--- config.mk ---
export PLATFORM = ihp-sg13g2
export DESIGN_NAME = axi_lite_cmd_master
export DESIGN_NICKNAME = d
export VERILOG_FILES = /design/src/rtl/axi_lite_pkg.sv /design/src/rtl/axi_lite_cmd_master.sv
export SDC_FILE = /design/constraint.sdc
export NUM_CORES = 1
export LEC_CHECK = 0
export ABC_AREA = 1
export BUFFER_PORTS_ARGS = -buffer_cell sg13g2_buf_4
export CORE_ASPECT_RATIO = 0.6
export CORE_MARGIN = 20
export CORE_UTILIZATION = 53
export CTS_BUF_LIST = sg13g2_buf_2 sg13g2_buf_4 sg13g2_buf_8
export CTS_CLUSTER_SIZE = 6
export DETAILED_ROUTE_END_ITERATION = 7
export PLACE_DENSITY_LB_ADDON = 0.3
export REMOVE_ABC_BUFFERS = 1
export SETUP_SLACK_MARGIN = 0.1
export SLEW_MARGIN = 30
export SYNTH_ARGS = -nofsm -noshare
export SYNTH_HDL_FRONTEND = slang
export SYNTH_SLANG_ARGS = --single-unit
export TNS_END_PERCENT = 30
--- constraint.sdc ---
create_clock -name clk -period 2.1 [get_ports clk]
set_input_delay 0.105 -clock clk [delete_from_list [all_inputs] [get_ports clk]]
set_output_delay 0.105 -clock clk [all_outputs]
set_load 0.01 [all_outputs]
--- src/rtl/axi_lite_pkg.sv ---
// Shared AXI4-Lite definitions: response codes and command-master state encoding.
package axi_lite_pkg;

    localparam logic [1:0] RESP_OKAY   = 2'd0;
    localparam logic [1:0] RESP_EXOKAY = 2'd1;
    localparam logic [1:0] RESP_SLVERR = 2'd2;
    localparam logic [1:0] RESP_DECERR = 2'd3;

    typedef enum logic [2:0] {
        IDLE   = 3'd0,
        WR_REQ = 3'd1,
        WR_RSP = 3'd2,
        RD_REQ = 3'd3,
        RD_RSP = 3'd4,
        DONE   = 3'd5
    } state_e;

endpackage

--- src/rtl/axi_lite_cmd_master.sv ---
// One-outstanding command-to-AXI4-Lite master with registered AXI and response outputs.
// Optional watchdog enabled by defining AXI_LITE_CMD_MASTER_TIMEOUT_EN.
module axi_lite_cmd_master
    import axi_lite_pkg::*;
#(
    parameter int unsigned ADDR_WIDTH     = 32,
    parameter int unsigned DATA_WIDTH     = 32,
    parameter int unsigned STROBE_WIDTH   = DATA_WIDTH / 8,
    parameter int unsigned TIMEOUT_CYCLES = 1024
) (
    input  logic                    clk,
    input  logic                    rst,
    input  logic                    i_cmd_valid,
    output logic                    o_cmd_ready,
    input  logic                    i_cmd_write,
    input  logic [ADDR_WIDTH-1:0]   i_cmd_addr,
    input  logic [DATA_WIDTH-1:0]   i_cmd_data,
    input  logic [STROBE_WIDTH-1:0] i_cmd_strb,
    output logic                    o_rsp_valid,
    input  logic                    i_rsp_ready,
    output logic [1:0]              o_rsp_resp,
    output logic [DATA_WIDTH-1:0]   o_rsp_data,
    output logic                    o_busy,
    output logic                    o_awvalid,
    output logic [ADDR_WIDTH-1:0]   o_awaddr,
    input  logic                    i_awready,
    output logic                    o_wvalid,
    output logic [DATA_WIDTH-1:0]   o_wdata,
    output logic [STROBE_WIDTH-1:0] o_wstrb,
    input  logic                    i_wready,
    input  logic                    i_bvalid,
    input  logic [1:0]              i_bresp,
    output logic                    o_bready,
    output logic                    o_arvalid,
    output logic [ADDR_WIDTH-1:0]   o_araddr,
    input  logic                    i_arready,
    input  logic                    i_rvalid,
    input  logic [1:0]              i_rresp,
    input  logic [DATA_WIDTH-1:0]   i_rdata,
    output logic                    o_rready
);

    if ((DATA_WIDTH != 32 && DATA_WIDTH != 64) || STROBE_WIDTH != DATA_WIDTH / 8
        || TIMEOUT_CYCLES < 2) begin : g_bad_cfg
        $error("axi_lite_cmd_master: unsupported parameterisation");
    end

    state_e                  state_q;
    logic                    busy_q;
    logic [ADDR_WIDTH-1:0]   addr_q;
    logic [DATA_WIDTH-1:0]   wdata_q;
    logic [STROBE_WIDTH-1:0] wstrb_q;
    logic                    awvalid_q, wvalid_q, bready_q, arvalid_q, rready_q;
    logic                    rsp_valid_q;
    logic [1:0]              rsp_resp_q;
    logic [DATA_WIDTH-1:0]   rsp_data_q;

    logic aw_hs_c, w_hs_c, b_hs_c, ar_hs_c, r_hs_c;
    logic tmo_hit_c;

    assign aw_hs_c = awvalid_q & i_awready;
    assign w_hs_c  = wvalid_q  & i_wready;
    assign b_hs_c  = bready_q  & i_bvalid;
    assign ar_hs_c = arvalid_q & i_arready;
    assign r_hs_c  = rready_q  & i_rvalid;

`ifdef AXI_LITE_CMD_MASTER_TIMEOUT_EN
    localparam int unsigned TMO_W = $clog2(TIMEOUT_CYCLES) + 1;

    logic [TMO_W-1:0] tmo_q;
    logic             waiting_c;
    logic             any_hs_c;

    assign waiting_c = (state_q == WR_REQ) || (state_q == WR_RSP) ||
                       (state_q == RD_REQ) || (state_q == RD_RSP);
    assign any_hs_c  = aw_hs_c | w_hs_c | b_hs_c | ar_hs_c | r_hs_c;
    assign tmo_hit_c = waiting_c && !any_hs_c && (tmo_q == TMO_W'(TIMEOUT_CYCLES - 1));

    // Watchdog: counts idle waiting cycles, restarted by any handshake
    always_ff @(posedge clk) begin
        if (rst || !waiting_c || any_hs_c) begin
            tmo_q <= '0;
        end else begin
            tmo_q <= tmo_q + TMO_W'(1);
        end
    end
`else
    assign tmo_hit_c = 1'b0;
`endif

    always_ff @(posedge clk) begin
        if (rst) begin
            state_q     <= IDLE;
            busy_q      <= 1'b0;
            addr_q      <= '0;
            wdata_q     <= '0;
            wstrb_q     <= '0;
            awvalid_q   <= 1'b0;
            wvalid_q    <= 1'b0;
            bready_q    <= 1'b0;
            arvalid_q   <= 1'b0;
            rready_q    <= 1'b0;
            rsp_valid_q <= 1'b0;
            rsp_resp_q  <= RESP_OKAY;
            rsp_data_q  <= '0;
        end else if (tmo_hit_c) begin
            // Abandon the stalled transaction and report DECERR
            awvalid_q   <= 1'b0;
            wvalid_q    <= 1'b0;
            bready_q    <= 1'b0;
            arvalid_q   <= 1'b0;
            rready_q    <= 1'b0;
            rsp_valid_q <= 1'b1;
            rsp_resp_q  <= RESP_DECERR;
            rsp_data_q  <= '0;
            state_q     <= DONE;
        end else begin
            case (state_q)
                IDLE: begin
                    if (i_cmd_valid) begin
                        addr_q  <= i_cmd_addr;
                        wdata_q <= i_cmd_data;
                        wstrb_q <= i_cmd_strb;
                        busy_q  <= 1'b1;
                        if (i_cmd_write) begin
                            awvalid_q <= 1'b1;
                            wvalid_q  <= 1'b1;
                            state_q   <= WR_REQ;
                        end else begin
                            arvalid_q <= 1'b1;
                            state_q   <= RD_REQ;
                        end
                    end
                end
                WR_REQ: begin
                    if (aw_hs_c) awvalid_q <= 1'b0;
                    if (w_hs_c)  wvalid_q  <= 1'b0;
                    // Both channels finished, either earlier or on this edge
                    if ((!awvalid_q || i_awready) && (!wvalid_q || i_wready)) begin
                        bready_q <= 1'b1;
                        state_q  <= WR_RSP;
                    end
                end
                WR_RSP: begin
                    if (b_hs_c) begin
                        bready_q    <= 1'b0;
                        rsp_resp_q  <= i_bresp;
                        rsp_data_q  <= '0;
                        rsp_valid_q <= 1'b1;
                        state_q     <= DONE;
                    end
                end
                RD_REQ: begin
                    if (ar_hs_c) begin
                        arvalid_q <= 1'b0;
                        rready_q  <= 1'b1;
                        state_q   <= RD_RSP;
                    end
                end
                RD_RSP: begin
                    if (r_hs_c) begin
                        rready_q    <= 1'b0;
                        rsp_resp_q  <= i_rresp;
                        rsp_data_q  <= i_rdata;
                        rsp_valid_q <= 1'b1;
                        state_q     <= DONE;
                    end
                end
                DONE: begin
                    if (i_rsp_ready) begin
                        rsp_valid_q <= 1'b0;
                        busy_q      <= 1'b0;
                        state_q     <= IDLE;
                    end
                end
                default: state_q <= IDLE;
            endcase
        end
    end

    assign o_cmd_ready = (state_q == IDLE);
    assign o_busy      = busy_q;
    assign o_awvalid   = awvalid_q;
    assign o_awaddr    = addr_q;
    assign o_wvalid    = wvalid_q;
    assign o_wdata     = wdata_q;
    assign o_wstrb     = wstrb_q;
    assign o_bready    = bready_q;
    assign o_arvalid   = arvalid_q;
    assign o_araddr    = addr_q;
    assign o_rready    = rready_q;
    assign o_rsp_valid = rsp_valid_q;
    assign o_rsp_resp  = rsp_resp_q;
    assign o_rsp_data  = rsp_data_q;

endmodule

### Word-level counts from Yosys, hierarchy flattened

Index checks and enable logic that the tools add are counted.

* eq/ne operators: 15
* mux-type cells: 36
* bitwise logic cells: 5
* reductions and logical operators: 23

Operator list (count)
* 32-bit 2-to-1 mux: 2
* 32-bit case mux with 2 select lines: 1
* 3-bit 2-to-1 mux: 6
* 2-bit != test, second input constant: 9
* 3-bit case mux with 6 select lines: 1
* 4-bit AND reduction: 4
* 1-bit 2-to-1 mux: 15
* 1-bit case mux with 2 select lines: 6
* 3-bit AND reduction: 4
* 2-bit nonzero test: 6
* 3-bit by 2-bit == test with 1-bit output, second input constant: 2
* 3-bit == test, second input constant: 2
* 2-bit 2-to-1 mux: 3
* 6-bit AND reduction: 1
* 1-bit AND: 5
* 2-bit case mux with 2 select lines: 1
* 3-bit by 1-bit == test with 1-bit output, second input constant: 1
* 3-bit zero test: 1
* 1-bit case mux with 3 select lines: 1
* 3-bit nonzero test: 1
* 1-bit zero test: 2
* 1-bit logical OR: 2
* 2-bit by 1-bit != test with 1-bit output, second input constant: 1
* 2-bit AND reduction: 1
* 1-bit logical AND: 1

* bits in registers: 112

### Longest topological paths before layout

Gate-level depths: netlist of run 1.

* word-level depth: 5
* depth in mapped cells: 9
* gate-level depth less buffers: 9

### Least setup slack after synthesis of run 1

No wires, ideal clock.

* path kind: flip-flop to flip-flop
* start point: register state_q[0]
* end point: register rsp_data_q[22] (netlist: o_rsp_data[22])
* data arrival time: 0.828 ns
* required time: 1.976 ns
* slack: 1.149 ns
* stages on the path, launching flop included: 9
* cell sequence: dfrbpq_1 -> nor2_2 -> nand2_2 -> nand2_1 -> nand3_1 -> buf_4 -> buf_8 -> a22oi_1 -> nor2_1

* cells in the longest elaborated chain, start to end: 3

Ends and longest elaborated chain
* start, declared: RTL line axi_lite_cmd_master.sv:48 `state_e state_q;`
* start signal, assigned: RTL line axi_lite_cmd_master.sv:93 `state_q <= IDLE;`
* start signal, assigned: RTL line axi_lite_cmd_master.sv:116 `state_q <= DONE;`
* start signal, assigned: RTL line axi_lite_cmd_master.sv:128 `state_q <= WR_REQ;`
* 3-bit == test / 3-bit by 2-bit == test with 1-bit output (equally long branches): RTL line axi_lite_cmd_master.sv:118 `case (state_q)`
* 2-bit != test (no line) / 2-bit nonzero test (equally long branches)
* 3-bit AND reduction (no line)
* end signal, assigned: RTL line axi_lite_cmd_master.sv:164 `rsp_data_q <= i_rdata;`
* end, declared: RTL line axi_lite_cmd_master.sv:56 `logic [DATA_WIDTH-1:0] rsp_data_q;`

Several ways; a longest one is shown, not always the timed one.
A chain may end at the register's enable or synchronous reset.

### Worst setup path in the final report of run 1

* start point: register state_q[2]
* end point: register rsp_data_q[0] (netlist: o_rsp_data[0])

Same word-level chain as after synthesis.

==> results by group, run 1 <==
Status
  • Status: finished with violations
  • Failing checks: fanout limit

Run
  • Max-cap violation count: 0

Route
  • Routed via count: around 4800
  • Drt drc: 0
  • Post-DRT Antenna Nets: 0
  • Routed length per instance: ~28 um
  • Total iterations of the first detailed-routing run: 4
  • Vias per std cell: around 5.3
  • DRT iter0 DRCs: around 260
  • Final WL: around 25000 um

Timing
  • Slew headroom: 84.7%
  • Clock Skew: 0.00464 ns
  • Final cycle utilization of the critical path: between 70% and 80%
  • Final Slew Violations: 0
  • Setup violators final: 0
  • Max-fanout violation count: 1
  • Setup tns final: 0 ns
  • FMAX: approximately 620 MHz
  • Crit path time final: 1.61 ns
  • Unrepaired setup endpoints after global routing: false
  • Final setup margin: approximately 0.49 ns
  • Endpoints failing hold: 0
  • Worst-Margin Slew: about 0.38 ns

Synth
  • Top area cells in the synthesized netlist: dfrbpq_1 60%, a21oi_1 7.9%, o21ai_1 7.3%
  • Mapped Area: just over 9000 sq um
  • Share of the synthesized area in the top cell type: roughly three fifths
  • Sequential area share after synthesis: 59.7%
  • #FFs+latches synth: between 100 and 150
  • Syn_area_per_cell: 17.0 sq um
  • Top FF cell, synth: dfrbpq_1
  • Yosys warnings: 1
  • Synthesized instance count: 540
  • Count of different cell masters after synthesis: 20
  • Largest area contributor in the netlist: dfrbpq_1

Die
  • Placeable Area: around 17000 sq um
  • Die ar.: around 30000 sq um
  • Chip Width: 210 um
  • IO Pins: 256
  • N_taps: 0
  • Initial Util: a little under three fifths
  • Die Ht: ~140 um
  • FP Rows: 26

Critical path
  • Crit-path max cell delay: 0.33 ns
  • WS Path Type: reg2reg
  • Nature of the critical path startpoint: flip-flop
  • Cell Chain, Critical Path: buf_1 > nand2_2 > nand2_1 > nand3_1 > buf_2 > buf_1 > a22oi_1 > nor2_1
  • Critical path arrival: 1.72 ns
  • CP max stage cell: nand3_1
  • Setup crit end kind: flip-flop
  • Worst Reg2Reg Path Length in Cells: 8
  • Levels on crit path: 8
  • Worst-path fanout max: 8
  • Family with the most delay on the worst path: simple AND/OR/NAND/NOR gates
  • CP required: 2.21 ns
  • Buf/Inv on CP: 3
  • CP most frequent cell: buf_1

Pwr
  • Leak pwr: between 300 and 400 nW
  • Int Power: roughly 5.2 mW
  • Sequential Power Share: 55.1%
  • Switch share: 25.5%
  • Maximum vdd drop: 8.46 mV
  • Psw: 1.79 mW
  • Gate power share: 29.5%
  • Clock power frac: 15.4%
  • Cell Pwr Density: roughly 510 nW/um^2

Placement
  • # port buffers: 255
  • Placed cell count: slightly below 900
  • Hpwl dp: approximately 22000 um
  • Setup WS pre-CTS: between 0.5 and 0.6 ns
  • RD Place Congestion: roughly 0.6
  • Post-DP Area: ~13000 sq um

CTS
  • Later-pin clock latency in the skew report: 0.23 ns
  • Hold buffers post-CTS: 0
  • Resized cells post-CTS: 0
  • Number of post-CTS setup repair buffers: 0
  • H-tree Lvls: 4
  • TritonCTS Sinks: around 110
  • Worst-path clk slew: around 0.030 ns
  • CTS tree: done
  • CTS Buf Count: 17
  • CTS max path bufs: 2
  • Root buffer cell: buf_8

Global routing
  • Total congestion overflow: 0
  • First-pass GRT wire length: around 37000 um
  • Total track usage: around 11%
  • Largest net degree at the start of global routing: 17
  • Vias in the first global route: between 4000 and 5000
  • Initial antenna violation count: 0

Final layout
  • Filler cells: approximately 630
  • Commonest non-fill, non-tap cell in the layout: buf_4
  • Post-layout net count: roughly 1000
  • Inserted Diodes: 0
  • Share of cells above drive strength 1: 31.2%
  • Finished Layout Cells: 910
  • P&R area growth vs syn: 49.5%
  • Final instance area: approximately 14000 sq um
  • Commonest non-fill, non-tap cells in the layout: 255 x buf_4, 112 x dfrbpq_1, 112 x tiehi, 80 x inv_1, 80 x a21oi_1

Worst hold path
  • Worst min-delay path class: in2reg
  • WHS Path Cells: 3
final timing paths:
| kind | startpoint | end | slack, ns |
|---|---|---|---|
| worst max register to register | state_q[2] | o_rsp_data[0] | 0.49 |
| worst max-delay path | state_q[2] | o_rsp_data[0] | 0.49 |
| worst min-delay path | i_cmd_data[16] | o_wdata[16] | 0.03 |
| worst min register to register | o_rsp_valid | o_rsp_valid | 0.32 |
through the flow:
step	util (%)	total power, mW	hold WS, ns
after CTS	82.4	7.00	0.00648
after global routing	82.5	7.27	0.0125
after detailed placement	80.0	5.92	0.254
final	82.5	6.99	0.0334
after global placement	80.0	5.81	0.252
after floorplan	-	4.61	0.158
cell usage after synthesis, types with 2 or more instances:
master,count
dfrbpq_1,112
a21oi_1,80
inv_1,80
o21ai_1,74
buf_1,41
nor2_1,36
a22oi_1,32
nand2_1,26
buf_8,14
nor2b_1,11
nand3_1,10
buf_2,7
buf_4,5
nor2_2,4
nand2_2,2
nand2b_1,2
power groups by stage:
| stage | sequential [mW] | combinational, mW | clock, mW |
|---|---|---|---|
| 2_1_floorplan | 3.93 | 0.686 | 0 |
| 3_3_place_gp | 3.85 | 1.96 | 0 |
| 3_5_place_dp | 3.88 | 2.04 | 0 |
| 4_1_cts | 3.85 | 2.05 | 1.09 |
| 5_1_grt | 3.89 | 2.22 | 1.16 |
| 6_report | 3.85 | 2.06 | 1.08 |
logic make-up (layout without fill, tap and decap cells):
group           Yosys count  in the layout  share of synthesized area [%]
compound gates          186            186                           19.0
buf+inv                 148            407                           13.1
flops                   112            112                           59.7
simple gates             93             93                           8.11
other cells               1            112                         0.0790
area by class of cell:
| class | count | area [sq um] | share of cell area, % |
|---|---|---|---|
| sequential | 112 | 5490 | 39.9 |
| timing repair buffer | 309 | 4110 | 29.9 |
| multi-input combinational | 279 | 2490 | 18.1 |
| tie | 112 | 813 | 5.91 |
| inverter | 81 | 443 | 3.22 |
| clock buffer | 17 | 401 | 2.92 |
per-layer routing:
metal   routed length (um)  vias to the layer above  GRT usage, %
Metal4                 801                        0         0.247
Metal5                   0                        -             0
Metal2               14600                     2203          31.1
Metal1                   -                     2452             -
Metal3                9730                      133          15.4
tightest hold or removal path: stages:
cell and delay, ns:
buf_4 0.06, inv_1 0.03, a21oi_1 0.04
sequential cells by signal (all words and copies together) (netlist names), 2 cells and up:
register	cells
o_araddr	32
o_rsp_data	32
o_rsp_resp	2
o_wdata	32
o_wstrb	4
state_q	3
No activity file was read; power rests on OpenSTA's default activity.
==> inputs of run 2 (changes only) <==
Settings changed: CORE_UTILIZATION 53 to 49.
Clock period 2.1 ns to 1.5 ns, I/O delays scaled along.
==> run 2 against run 1 <==
Effect of this change:
- the run still ends with fanout limit unresolved
- clock-buffer cell count is the same
- utilization down 2.7 points
- sequential share of layout area decreased by 1.8 points
- total power up 42%
- critical path type unchanged
- largest cell class unchanged
==> results by group, run 2 (synthesis results as in run 1) <==
CTS
  • TritonCTS Sinks: 112
  • Later-pin clock latency in the skew report: roughly 0.23 ns
  • CTS Buf Count: 17
  • CTS tree: done
  • H-tree Lvls: 4
  • CTS max path bufs: 2
  • Root buffer cell: buf_8
  • Worst-path clk slew: around 0.030 ns

Timing
  • Hold slack: around 0.015 ns
  • Slew headroom: between 90 and 100%
  • Worst-Margin Slew: 0.244 ns
  • Setup violators final: 0
  • Final cycle utilization of the critical path: between 80% and 90%
  • Unrepaired setup endpoints after global routing: true
  • Final setup margin: 0.167 ns
  • Clock Skew: 0.00516 ns
  • Endpoints failing hold: 0
  • FMAX: about 750 MHz
  • Setup tns final: 0 ns
  • Max-fanout violation count: 1
  • Final Slew Violations: 0
  • Crit path time final: 1.33 ns

Final layout
  • Inserted Diodes: 0
  • Commonest non-fill, non-tap cells in the layout: 256 x buf_4, 112 x dfrbpq_1, 112 x tiehi, 80 x inv_1, 80 x a21oi_1
  • P&R area growth vs syn: 56.6%
  • Reg area: 5490 sq um
  • Post-layout net count: ~1100
  • Share of cells above drive strength 1: between 30% and 40%
  • Filler cells: 715
  • Commonest non-fill, non-tap cell in the layout: buf_4
  • Multi-input logic area: roughly 2500 sq um

Critical path
  • Setup crit end kind: flip-flop
  • Worst-path fanout max: 8
  • CP required: ~1.6 ns
  • WS Path Type: reg2reg
  • Reg2reg start: state_q[0]
  • CP Launch Point: state_q[0]
  • Worst Reg2Reg Path Length in Cells: 8
  • Worst R2R End: o_araddr[10]
  • Reg2Reg Setup Slack: 0.17 ns
  • Critical path arrival: between 1 and 1.5 ns
  • Nature of the critical path startpoint: flip-flop

Die
  • Die ar.: 31700 sq um
  • FP Rows: 27
  • Placeable Area: ~18000 sq um
  • N_taps: 0
  • Die Ht: 146 um
  • Chip Width: ~220 um
  • IO Pins: 256
  • Initial Util: between 50% and 60%

Pwr
  • Leak pwr: ~360 nW
  • Cell Pwr Density: roughly 690 nW/um^2
  • Maximum vdd drop: roughly 8 mV

Route
  • Final WL: around 26000 um
  • Total iterations of the first detailed-routing run: 4
  • Drt drc: 0
  • Post-DRT Antenna Nets: 0
  • Routed via count: 5004
  • Metal3 WL post-DR: between 10000 and 15000 um
  • Metal2 wire length: 15200 um
  • DRT iter0 DRCs: around 300
  • Metal4 routed WL: 889 um
  • Vias per std cell: between 5 and 6
  • Routed length per instance: roughly 28 um

Worst hold path
  • Hold path endpoint: o_araddr[31]
  • Worst min-delay path class: in2reg
  • WHS Path Cells: 3
  • Min-delay src: i_cmd_addr[31]

Placement
  • Hpwl dp: ~21000 um
  • Setup WS pre-CTS: about 0.16 ns
  • RD Place Congestion: about 0.60
  • # port buffers: approximately 260

Run
  • Max-cap violation count: 0

Global routing
  • Largest net degree at the start of global routing: 17
  • Total track usage: between 10% and 20%
  • Total congestion overflow: 0
  • Vias in the first global route: approximately 5100
  • Initial antenna violation count: 0
  • First-pass GRT wire length: 38900 um

Status
  • Status: finished with violations
  • Failing checks: fanout limit
==> run 2: cell count changes in the layout (fill, tap and decap cells not counted), sizes merged <==
cell	change
buf	+10
dlygate4sd3	+32
==> run 2: area by class of cell <==
type	instances	share of cell area, %
repair buffers	351	33.1
tie cells	112	5.65
multi-input cells	279	17.3
inverters	81	3.08
clock buffers	17	2.79
flip-flops and latches	112	38.1
==> run 2: worst max-delay path by stage <==
stage,end,slack (ns),cells past startpoint
3_5_place_dp,o_rsp_data[26],0.16,8
5_1_grt,o_wstrb[3],0.06,8
4_1_cts,o_rsp_data[26],0.18,8
2_1_floorplan,o_awvalid,-0.84,6
3_3_place_gp,o_rsp_data[27],0.31,8
6_report,o_araddr[10],0.17,8
==> run 2: through the flow <==
stage / std cells / power [mW] / area [sq um] / utilization, %
after floorplan: 584 / 6.46 / 9230 / -
after global placement: 902 / 8.22 / 13500 / 74.6
after detailed placement: 902 / 8.37 / 13500 / 74.6
after CTS: 943 / 9.93 / 14200 / 79.0
after global routing: 952 / 10.4 / 14400 / 79.9
final: 952 / 9.93 / 14400 / 79.9
==> run 2: repair_timing <==
item	in CTS	in global routing
endpoints found under the hold margin	24	9
endpoints found under the setup margin	0	23
setup buffers	0	0
hold buffers	24	9
gates resized for setup	0	3
==> run 2: power by group <==
group	switching (mW)	internal (mW)	total [mW]
Sequential	0.366	5.03	5.39
Clock	0.671	0.827	1.50
Combinational	1.48	1.55	3.04
Total	2.52	7.41	9.93
==> run 2: per-layer routing <==
layer,share of wire (%),vias to the layer above,track usage [%]
Metal5,0,-,0
Metal4,3.4,0,0.197
Metal3,39,145,15.4
Metal2,58,2316,29.6
Metal1,-,2543,-
==> run 2: critical path, cell delays in order, from the launching register on <==
cell      delay (ns)
dfrbpq_1        0.23
nor2_2          0.14
nand2_1         0.11
nor2_2          0.11
buf_8           0.11
buf_4           0.10
buf_1           0.16
o21ai_1         0.11
a21oi_1         0.11
==> inputs of run 3 (changes only) <==
Settings changed: HOLD_SLACK_MARGIN set to 0.05.
==> run 3 against run 2 <==
Effect of this change:
- the run still ends with fanout limit unresolved
- clock-buffer cell count stayed put
- final cell count is 6.4% higher
- utilization is 5.4 points higher
- setup slack worse by 0.0013 ns
- via count is 9.2% higher
- global-route usage is 1.4 points higher
- die area stayed put
- hold slack better by 0.054 ns
- clock power hardly changed
- combinational power is 6% higher
- non-clock buffer count is 61 higher
==> results by group, run 3 (synthesis results as in run 1) <==
Status
  • Status: finished with violations
  • Failing checks: fanout limit

Final layout
  • Reg area: roughly 5500 sq um
  • Share of cells above drive strength 1: between 20 and 30%
  • Commonest non-fill, non-tap cell in the layout: buf_4
  • P&R area growth vs syn: 67.2%
  • Inserted Diodes: 0
  • Commonest non-fill, non-tap cells in the layout: 256 x buf_4, 112 x dfrbpq_1, 112 x tiehi, 91 x dlygate4sd3_1
  • Post-layout net count: 1129
  • Filler cells: between 500 and 600
  • Multi-input logic area: 2490 sq um

Critical path
  • CP most frequent cell: nor2_2
  • WS Path Type: reg2reg
  • Cell Chain, Critical Path: nor2_2 > nand2_1 > nor2_2 > buf_8 > buf_2 > buf_1 > o21ai_1 > a21oi_1
  • Buf/Inv on CP: 3
  • Levels on crit path: 8
  • Worst-path fanout max: 7
  • CP endpoint: o_wdata[17]
  • Reg2Reg Setup Slack: between 0.15 and 0.2 ns
  • Nature of the critical path startpoint: flip-flop
  • Reg2reg start: state_q[0]
  • CP required: roughly 1.6 ns
  • Crit-path max cell delay: around 0.22 ns
  • Setup crit end kind: flip-flop
  • Worst R2R End: o_wdata[17]
  • Critical path arrival: about 1.4 ns
  • CP Launch Point: state_q[0]
  • Worst Reg2Reg Path Length in Cells: 8
  • Family with the most delay on the worst path: buffers and inverters
  • CP max stage cell: dfrbpq_1

Global routing
  • Vias in the first global route: between 5000 and 6000
  • First-pass GRT wire length: between 40000 and 50000 um
  • Total congestion overflow: 0
  • Initial antenna violation count: 0
  • Largest net degree at the start of global routing: 17
  • Total track usage: 12.3%

Timing
  • Clock Skew: about 0.0044 ns
  • FMAX: roughly 750 MHz
  • Slew headroom: 90.4%
  • Crit path time final: about 1.3 ns
  • Hold slack: a little under 0.07 ns
  • Final Slew Violations: 0
  • Max-fanout violation count: 1
  • Endpoints failing hold: 0
  • Worst-Margin Slew: around 0.24 ns
  • Unrepaired setup endpoints after global routing: true
  • Setup violators final: 0
  • Final cycle utilization of the critical path: around nine tenths
  • Final setup margin: 0.166 ns

Placement
  • # port buffers: 255
  • RD Place Congestion: about 0.6
  • Setup WS pre-CTS: around 0.16 ns
  • Hpwl dp: about 21000 um

Die
  • Die ar.: between 30000 and 40000 sq um
  • FP Rows: 27
  • Chip Width: 217 um
  • Initial Util: 51.0%
  • N_taps: 0
  • Die Ht: 146 um
  • Placeable Area: around 18000 sq um
  • IO Pins: between 200 and 300

Pwr
  • Cell Pwr Density: between 600 and 700 nW/um^2
  • Power Total: 10.1 mW
  • Leak pwr: roughly 330 nW
  • Maximum vdd drop: 9.22 mV

Route
  • Metal2 wire length: between 15000 and 20000 um
  • DRT iter0 DRCs: between 400 and 500
  • Post-DRT Antenna Nets: 0
  • Total iterations of the first detailed-routing run: 5
  • Routed via count: ~5500
  • Metal4 routed WL: between 1000 and 1500 um
  • Vias per std cell: between 5 and 6
  • Final WL: around 30000 um
  • Drt drc: 0
  • Metal3 WL post-DR: ~11000 um
  • Highest metal used: Metal5
  • Routed length per instance: around 30 um

CTS
  • TritonCTS Sinks: between 100 and 150
  • Later-pin clock latency in the skew report: 0.23 ns
  • Root buffer cell: buf_8
  • Worst-path clk slew: 0.03 ns
  • CTS Buf Count: 17
  • CTS tree: done
  • CTS max path bufs: 2
  • H-tree Lvls: 4

Run
  • Max-cap violation count: 0

Worst hold path
  • Worst min-delay path class: in2reg
-- run 3: worst min-delay path by stage --
stage,cells after the start,end,slack (ns),startpoint
finish,3,o_rsp_data[19],0.07,i_rdata[19]
global route,3,o_rsp_data[14],0.05,i_rdata[14]
CTS,3,o_rsp_data[19],0.05,i_rdata[19]
detailed placement,2,o_rsp_data[12],0.23,rst
global placement,2,o_rsp_data[12],0.23,rst
floorplan,1,o_awvalid,0.13,rst
-- run 3: repair_timing --
item / CTS / global route
setup buffers: 0 / 3
resized for setup: 0 / 4
endpoints found under the setup margin: 0 / 30
hold buffers: 88 / 3
endpoints found under the hold margin: 87 / 3
-- run 3: through the flow --
step | TNS [ns] | area [sq um] | instances | util [%]
3_5_place_dp | 0 | 13500 | 902 | 74.6
6_report | 0 | 15400 | 1013 | 85.2
5_1_grt | 0 | 15400 | 1013 | 85.2
3_3_place_gp | 0 | 13500 | 902 | 74.6
2_1_floorplan | -50.03 | 9230 | 584 | -
4_1_cts | 0 | 15300 | 1007 | 84.8
-- run 3: report_power, final --
group	internal [mW]	total [mW]	switching [mW]
Combinational	1.64	3.22	1.57
Sequential	5.03	5.41	0.387
Clock	0.827	1.50	0.675
Total	7.50	10.1	2.64
-- run 3: metal layers --
layer,GRT usage (%),vias to the layer above
Metal3,16.5,201
Metal2,34.4,2586
Metal1,-,2671
Metal4,0.521,4
Metal5,0,-
-- run 3: area by class of cell --
| cell class | instances | share of cell area [%] |
|---|---|---|
| Multi-Input combinational cell | 279 | 16.2 |
| Clock buffer | 17 | 2.61 |
| Timing Repair Buffer | 412 | 37.3 |
| Sequential cell | 112 | 35.7 |
| Tie cell | 112 | 5.29 |
| Inverter | 81 | 2.88 |
-- run 3: tightest hold or removal path, stage by stage --
cell     delay [ns]
buf_4          0.06
a22oi_1        0.09
nor2_1         0.04
